===== src/rtl/tree_deserializer.sv =====
// Serial-to-parallel receiver: hunts for SYNC_WORD at any bit offset, confirms
// alignment over LOCK_WORDS consecutive sync words, then emits one word per FROM bits.
module tree_deserializer #(
  parameter int unsigned     FROM       = 8,
  parameter int unsigned     LOGFROM    = 3,
  parameter logic [FROM-1:0] SYNC_WORD  = 8'hA5,
  parameter int unsigned     LOCK_WORDS = 3
) (
  input  logic            clk_i,
  input  logic            reset_ni,
  input  logic            data_i,
  input  logic            resync_i,
  output logic [FROM-1:0] data_o,
  output logic            valid_o,
  output logic            locked_o,
  output logic            align_err_o
);

  typedef enum logic [1:0] {
    ST_HUNT   = 2'd0,
    ST_VERIFY = 2'd1,
    ST_LOCKED = 2'd2
  } state_e;

  localparam logic [LOGFROM-1:0] CNT_LAST = LOGFROM'(FROM - 1);
  localparam logic [LOGFROM-1:0] CNT_ONE  = LOGFROM'(1);
  localparam logic [3:0]         LOCK_CNT = 4'(LOCK_WORDS);
  localparam bit                 ONE_WORD_LOCK = (LOCK_WORDS == 1);

  state_e             state_q, state_d;
  logic [FROM-1:0]    sr_q, sr_d;
  logic [LOGFROM-1:0] cnt_q, cnt_d;
  logic [3:0]         mcnt_q, mcnt_d;
  logic [FROM-1:0]    data_q, data_d;
  logic               valid_q, valid_d;
  logic               locked_q, locked_d;
  logic               err_q, err_d;

  logic               sync_hit;
  logic               boundary;
  logic [3:0]         mcnt_inc;

  // The newest bit enters at the MSB, so bit 0 ends up holding the first bit of a word.
  always_comb begin
    sr_d     = {data_i, sr_q[FROM-1:1]};
    sync_hit = (sr_d == SYNC_WORD);
    boundary = (cnt_q == CNT_LAST);
    mcnt_inc = mcnt_q + 4'd1;

    state_d  = state_q;
    cnt_d    = cnt_q;
    mcnt_d   = mcnt_q;
    data_d   = data_q;
    valid_d  = 1'b0;
    err_d    = 1'b0;

    if (resync_i) begin
      state_d = ST_HUNT;
      mcnt_d  = 4'd0;
    end else begin
      case (state_q)
        ST_HUNT: begin
          if (sync_hit) begin
            cnt_d   = '0;
            mcnt_d  = 4'd1;
            state_d = ONE_WORD_LOCK ? ST_LOCKED : ST_VERIFY;
          end
        end
        ST_VERIFY: begin
          cnt_d = cnt_q + CNT_ONE;
          if (boundary) begin
            if (sync_hit) begin
              mcnt_d = mcnt_inc;
              if (mcnt_inc == LOCK_CNT) begin
                state_d = ST_LOCKED;
              end
            end else begin
              // A failed boundary drops straight back to hunting; this cycle is not re-searched.
              err_d   = 1'b1;
              mcnt_d  = 4'd0;
              state_d = ST_HUNT;
            end
          end
        end
        ST_LOCKED: begin
          cnt_d = cnt_q + CNT_ONE;
          if (boundary) begin
            data_d  = sr_d;
            valid_d = 1'b1;
          end
        end
        default: begin
          state_d = ST_HUNT;
        end
      endcase
    end

    locked_d = (state_d == ST_LOCKED);
  end

  always_ff @(posedge clk_i or negedge reset_ni) begin
    if (!reset_ni) begin
      state_q  <= ST_HUNT;
      sr_q     <= '0;
      cnt_q    <= '0;
      mcnt_q   <= 4'd0;
      data_q   <= '0;
      valid_q  <= 1'b0;
      locked_q <= 1'b0;
      err_q    <= 1'b0;
    end else begin
      state_q  <= state_d;
      sr_q     <= sr_d;
      cnt_q    <= cnt_d;
      mcnt_q   <= mcnt_d;
      data_q   <= data_d;
      valid_q  <= valid_d;
      locked_q <= locked_d;
      err_q    <= err_d;
    end
  end

  assign data_o      = data_q;
  assign valid_o     = valid_q;
  assign locked_o    = locked_q;
  assign align_err_o = err_q;

endmodule


===== config.mk =====
export PLATFORM = asap7
export DESIGN_NAME = tree_deserializer
export DESIGN_NICKNAME = d
export VERILOG_FILES = /design/src/rtl/tree_deserializer.sv
export SDC_FILE = /design/constraint.sdc
export NUM_CORES = 1
export LEC_CHECK = 0
export BUFFER_PORTS_ARGS = -buffer_cell BUFx4_ASAP7_75t_R
export CAP_MARGIN = 25
export CORE_ASPECT_RATIO = 0.6
export CORE_MARGIN = 2
export CORE_UTILIZATION = 53
export CORNER = TC
export DETAILED_ROUTE_END_ITERATION = 12
export PLACE_DENSITY = 0.77
export SLEW_MARGIN = 10
export SYNTH_ARGS = -nofsm -noshare
export SYNTH_HDL_FRONTEND = slang
export SYNTH_SLANG_ARGS = --single-unit

===== constraint.sdc =====
# times in ps, capacitances in fF
create_clock -name clk_i -period 290 [get_ports clk_i]
set_clock_uncertainty 20 [all_clocks]
set_input_delay 29 -clock clk_i [delete_from_list [all_inputs] [get_ports clk_i]]
set_output_delay 29 -clock clk_i [all_outputs]
set_load 5 [all_outputs]

==> results by group, run 1 <==
Status
  – Outcome: finished clean

STA
  – Fmax: 3.58 GHz
  – Relative slew slack: 62.6%
  – RSZ-0062 raised after global routing: no
  – Final Hold Viols: 0
  – Setup TNS: 0 ps
  – Slew @ Worst Pin: 120 ps
  – Final slew viol count: 0
  – Setup ws final: 10.7 ps
  – Final Cycle Share: 96.3%
  – Final setup fails: 0
  – Final min period: ~280 ps

Detailed routing
  – DRT Pass-1 Iters: 4
  – Drc violations: 0
  – Drt total wl: between 300 and 400 µm
  – Iteration-0 DRC Markers: 73
  – DR vias: approximately 1400
  – Average wire per standard cell: between 1.5 and 2 µm
  – Vias per inst: about 6.3
  – Antenna-violating nets left: 0

Clocking
  – Longest Clk Path Bufs: 2
  – # H-tree levels: 1
  – TritonCTS Buffers: 3
  – Clock Sinks: 26
  – Clock latency on the worst-skew pair: approximately 50 ps
  – CTS tree: done
  – Clock root cell: BUFx2
  – CTS clk-pin slew, worst paths: ~43 ps

Power and ir drop
  – Sequential power share: about half
  – VDD IR-drop max: around 2.6 mV
  – Static Leak: between 15 and 20 nW
  – Int Pwr: approximately 0.12 mW
  – P_sw: about 0.055 mW
  – Clock power share: a little under a third
  – Gate power share: a little over a fifth
  – Switching part of the total power: between 30% and 40%
  – Power Dens Cells: a little over 7000 nW/µm²
  – Design Power: approximately 0.17 mW

Placement
  – Routability Congestion: between 0.5 and 0.6
  – Worst slack at placement: 38.8 ps
  – Post-DP HPWL: around 260 µm
  – Port bufs: 14

Setup path
  – Worst Path Class, Setup: reg2out
  – Critical path required time: between 200 and 250 ps
  – Worst Path Max Fanout: 7
  – Crit start category: flop
  – Crit. End Element: primary output
  – CP Data Arrival Time: 230 ps

Finish
  – Area grow syn2layout: 19.6%
  – Most frequent cells in the layout: INVx1 (27), DFFASRHQNx1 (26), TIEHIx1 (26)
  – Share of layout cells above drive strength 1: a little under a third
  – Leading cell type in the layout, fill and taps excluded: INVx1
  – # nets final: approximately 190
  – Antenna Cells: 0

Yosys
  – Synth Instances: ~140
  – Sequential area share after synthesis: 48.6%
  – Synth Warn #: 1
  – Synth Cell Area: between 20 and 25 µm²
  – Syn Area/Cell: 0.149 µm²
  – FF+latch count, synth: 26
  – Cell variety after synth: 27

Floorplan
  – Starting Density: a little under three fifths
  – Core area: ~36 µm²
  – # IOs: 15
  – Die extent in x: between 10 and 15 µm
  – Die height: between 8 and 9 µm
  – Die Area: 105 µm²
  – Floorplan row count: 17

Flow run
  – Max-cap violations: 0

Global routing
  – Largest net degree at the start of global routing: 27
  – Overflow after GRT: 0
  – Gr usage total: 4.16%
  – Vias in the first global route: about 1200
  – Global-route wire length before repair: ~590 µm

Hold path
  – Hold Path Class: in2async
==> flip-flops by register name, summed over array words and instances (netlist names) <==
| signal | flops |
|---|---|
| cnt_q | 3 |
| valid_o | 1 |
| data_o | 8 |
| state_q | 1 |
| align_err_o | 1 |
| sr_q | 7 |
| mcnt_q | 4 |
| locked_o | 1 |
==> logic make-up after synthesis <==
kind of cell	after synthesis	synth area share [%]
other cells	1	0.216
simple gates	42	19.6
compound gates	29	19.5
xor+xnor	1	0.791
flops	26	48.6
buf+inv	37	11.4
==> synth_stat cells <==
cell type,number,area (µm²)
BUFx6f,3,0.437
OA31x2,7,1.53
OAI21x1,2,0.233
AND4x1,3,0.306
AOI21x1,1,0.117
OR3x1,6,0.525
AND3x1,3,0.262
BUFx12f,1,0.262
INVx2,1,0.0583
TIEHIx1,1,0.0437
AND2x2,1,0.0875
OA211x2,1,0.117
OA21x2,10,1.02
OA33x2,1,0.146
AO21x1,4,0.350
AO32x1,1,0.117
BUFx2,5,0.365
OR2x2,2,0.175
INVx1,27,1.18
OR4x1,3,0.306
AND5x1,7,0.816
XNOR2x2,1,0.160
AOI22x1,1,0.146
AOI211x1,1,0.175
NAND2x1,11,0.962
DFFASRHQNx1,26,9.86
NOR2x1,6,0.525
==> worst max-delay path, stage by stage (launching register included) <==
cell and delay (ps):
DFFASRHQNx1 90, INVx1 45, BUFx4 44
==> layout make-up <==
| class | instances | area [µm²] |
|---|---|---|
| repair buffers | 28 | 2.57 |
| flip-flops and latches | 26 | 9.86 |
| multi-input cells | 72 | 8.08 |
| well taps | 34 | 0.991 |
| clock buffers | 4 | 0.394 |
| inverters | 28 | 1.24 |
| fillers | 195 | 11.9 |
| tie cells | 26 | 1.14 |
==> repair_timing <==
item,CTS,global route
endpoints found under the hold margin,29,0
setup endpoints to repair,0,1
setup buffers,0,2
resized for setup,0,0
hold buffers,6,0
==> through the flow <==
step	instances	instance area [µm²]	utilization, %	hold WS, ps
3_3_place_gp	206	23.3	64.3	23.3
2_1_floorplan	161	21.4	-	-12.2
5_1_grt	218	24.3	67.0	2.22
4_1_cts	216	24.1	66.6	3.70
6_report	218	24.3	67.0	1.84
3_5_place_dp	206	23.3	64.3	23.5
==> worst paths after layout <==
check | start | endpoint | slack, ps | cells after the start
max | locked_o | locked_o | 11 | 2
min | reset_ni | mcnt_q[1] | 2 | 3
max reg2reg | locked_o | data_o[0] | 19 | 5
min reg2reg | sr_q[2] | sr_q[1] | 32 | 1
max in group asynchronous | reset_ni | data_o[2] | 212 | 3
min in group clk_i | resync_i | cnt_q[2] | 5 | 3
==> metal layers <==
| layer | GRT usage (%) | wire length, µm |
|---|---|---|
| M6 | 0 | 0 |
| M4 | 1.63 | 34 |
| M5 | 0.748 | 5 |
| M2 | 10.2 | 142 |
| M7 | 0 | 0 |
| M3 | 7.66 | 166 |
==> power by group through the flow <==
stage,Sequential (mW),Combinational [mW],Clock (mW)
floorplan,0.0863,0.0262,0
global placement,0.0857,0.0344,0
detailed placement,0.0858,0.0350,0
CTS,0.0830,0.0364,0.0541
global route,0.0833,0.0383,0.0566
finish,0.0831,0.0364,0.0530
No activity file was read; power rests on OpenSTA's default activity.
==> run 2, diff against run 1 <==
- CORE_UTILIZATION: 53 -> 58
- GPL_ROUTABILITY_DRIVEN: not set -> 1
- PLACE_DENSITY: 0.77 -> 0.8
- clock period: 290 -> 335 ps (I/O delays scaled with it)
==> results by group, run 2 (synthesized netlist as in run 1, its figures left out) <==
Setup path
  – Flop-to-flop setup slack: around 50 ps
  – Worst Path Max Fanout: 8
  – Worst Path Class, Setup: reg2out
  – Critical path required time: 282 ps
  – FF-to-FF Start: cnt_q[0]
  – R2R Path End: data_o[0]
  – Crit start category: flop
  – CP Data Arrival Time: roughly 240 ps
  – R2R cell count: 5
  – Crit. End Element: primary output

Power and ir drop
  – Static Leak: around 16 nW
  – Power Dens Cells: just under 6000 nW/µm²
  – VDD IR-drop max: 1.59 mV
  – Design Power: ~0.14 mW

STA
  – Slew @ Worst Pin: 112 ps
  – Final Cycle Share: a little under 90%
  – RSZ-0062 raised after global routing: no
  – Fmax: ~3.5 GHz
  – Relative slew slack: about two thirds
  – Final Hold Viols: 0
  – Final min period: just under 300 ps
  – Final slew viol count: 0
  – Setup TNS: 0 ps
  – Final setup fails: 0
  – Setup ws final: 45.2 ps

Finish
  – Leading cell type in the layout, fill and taps excluded: INVx1
  – Max FFs per register: 8
  – # nets final: 184
  – Antenna Cells: 0
  – Most frequent cells in the layout: INVx1 (27), DFFASRHQNx1 (26), TIEHIx1 (26)
  – Area grow syn2layout: 16.3%
  – Share of layout cells above drive strength 1: between 20% and 30%

Clocking
  – Longest Clk Path Bufs: 2
  – # H-tree levels: 1
  – CTS tree: done
  – TritonCTS Buffers: 3
  – Clock root cell: BUFx2
  – Clock latency on the worst-skew pair: slightly above 50 ps
  – CTS clk-pin slew, worst paths: about 41 ps
  – Clock Sinks: 26
  – Setup bufs post-CTS: 0

Floorplan
  – Floorplan row count: 16
  – Die height: roughly 8.6 µm
  – # IOs: 15
  – Die Area: between 90 and 100 µm²
  – Die extent in x: between 10 and 15 µm
  – Starting Density: 62.1%
  – Core area: around 33 µm²

Flow run
  – Max-cap violations: 0

Global routing
  – Global-route wire length before repair: approximately 610 µm
  – Overflow after GRT: 0
  – Gr usage total: approximately 4.6%
  – Vias in the first global route: approximately 1300
  – Largest net degree at the start of global routing: 27

Placement
  – Port bufs: 14
  – Worst slack at placement: a little under 60 ps
  – Routability Congestion: about 0.56
  – Post-DP HPWL: 266 µm

Detailed routing
  – Vias per inst: 6.45
  – Average wire per standard cell: 1.67 µm
  – DRT Pass-1 Iters: 4
  – Drt total wl: roughly 350 µm
  – DR vias: ~1400
  – Drc violations: 0
  – Antenna-violating nets left: 0
  – Iteration-0 DRC Markers: 32

Status
  – Outcome: finished clean

Hold path
  – Hold Path Class: in2async
## run 2: changes by cell type in the layout (fill, tap and decap cells not counted)
cell / previous run / this run
BUFx3: 8 / 3
BUFx8: 1 / 0
## run 2: metrics by stage
step	instances	util (%)	hold slack (ps)	cell area, µm²
after detailed placement	201	70.2	27.5	22.9
final	210	72.2	8.68	23.6
after floorplan	161	-	-7.66	21.4
after global placement	201	70.2	27.4	22.9
after global routing	210	72.2	8.46	23.6
after CTS	209	72.0	1.38	23.5
## run 2: worst max-delay path by stage
stage / start / end / slack [ps] / cells past startpoint
after floorplan: cnt_q[0] / data_o[5] / 46 / 8
after global placement: cnt_q[0] / locked_o / 61 / 5
after detailed placement: cnt_q[0] / locked_o / 58 / 5
after CTS: locked_o / locked_o / 45 / 2
after global routing: locked_o / locked_o / 34 / 2
final: locked_o / locked_o / 45 / 2
## run 2: layer usage
| layer | GRT usage, % | wire, µm | up-vias |
|---|---|---|---|
| M1 | - | - | 514 |
| M2 | 11.4 | 141 | 724 |
| M3 | 8.24 | 163 | 103 |
| M4 | 1.92 | 38 | 14 |
| M5 | 0.813 | 6 | 0 |
| M6 | 0 | 0 | 0 |
| M7 | 0 | 0 | - |
## run 2: final cells by class
type / count / area [µm²]
clock buffers: 3 / 0.219
tie cells: 26 / 1.14
inverters: 28 / 1.24
repair buffers: 23 / 2.13
flip-flops and latches: 26 / 9.86
well taps: 32 / 0.933
multi-input cells: 72 / 8.08
fillers: 169 / 9.07
## run 2: power breakdown
part	internal (mW)	total, mW	leakage (nW)	switching [mW]
Sequential	0.0694	0.0734	4.39	0.00395
Combinational	0.0114	0.0279	11.0	0.0164
Clock	0.00942	0.0350	0.205	0.0256
Total	0.0903	0.136	15.6	0.0460
## run 2: what timing repair did
action / in CTS / in global routing
hold endpoints to repair: 29 / 1
hold buffers: 5 / 1
resized for setup: 0 / 0
## run 2: worst max-delay path, stage by stage, from the launching register on
cell	delay, ps
DFFASRHQNx1	94
INVx1	47
BUFx4	44
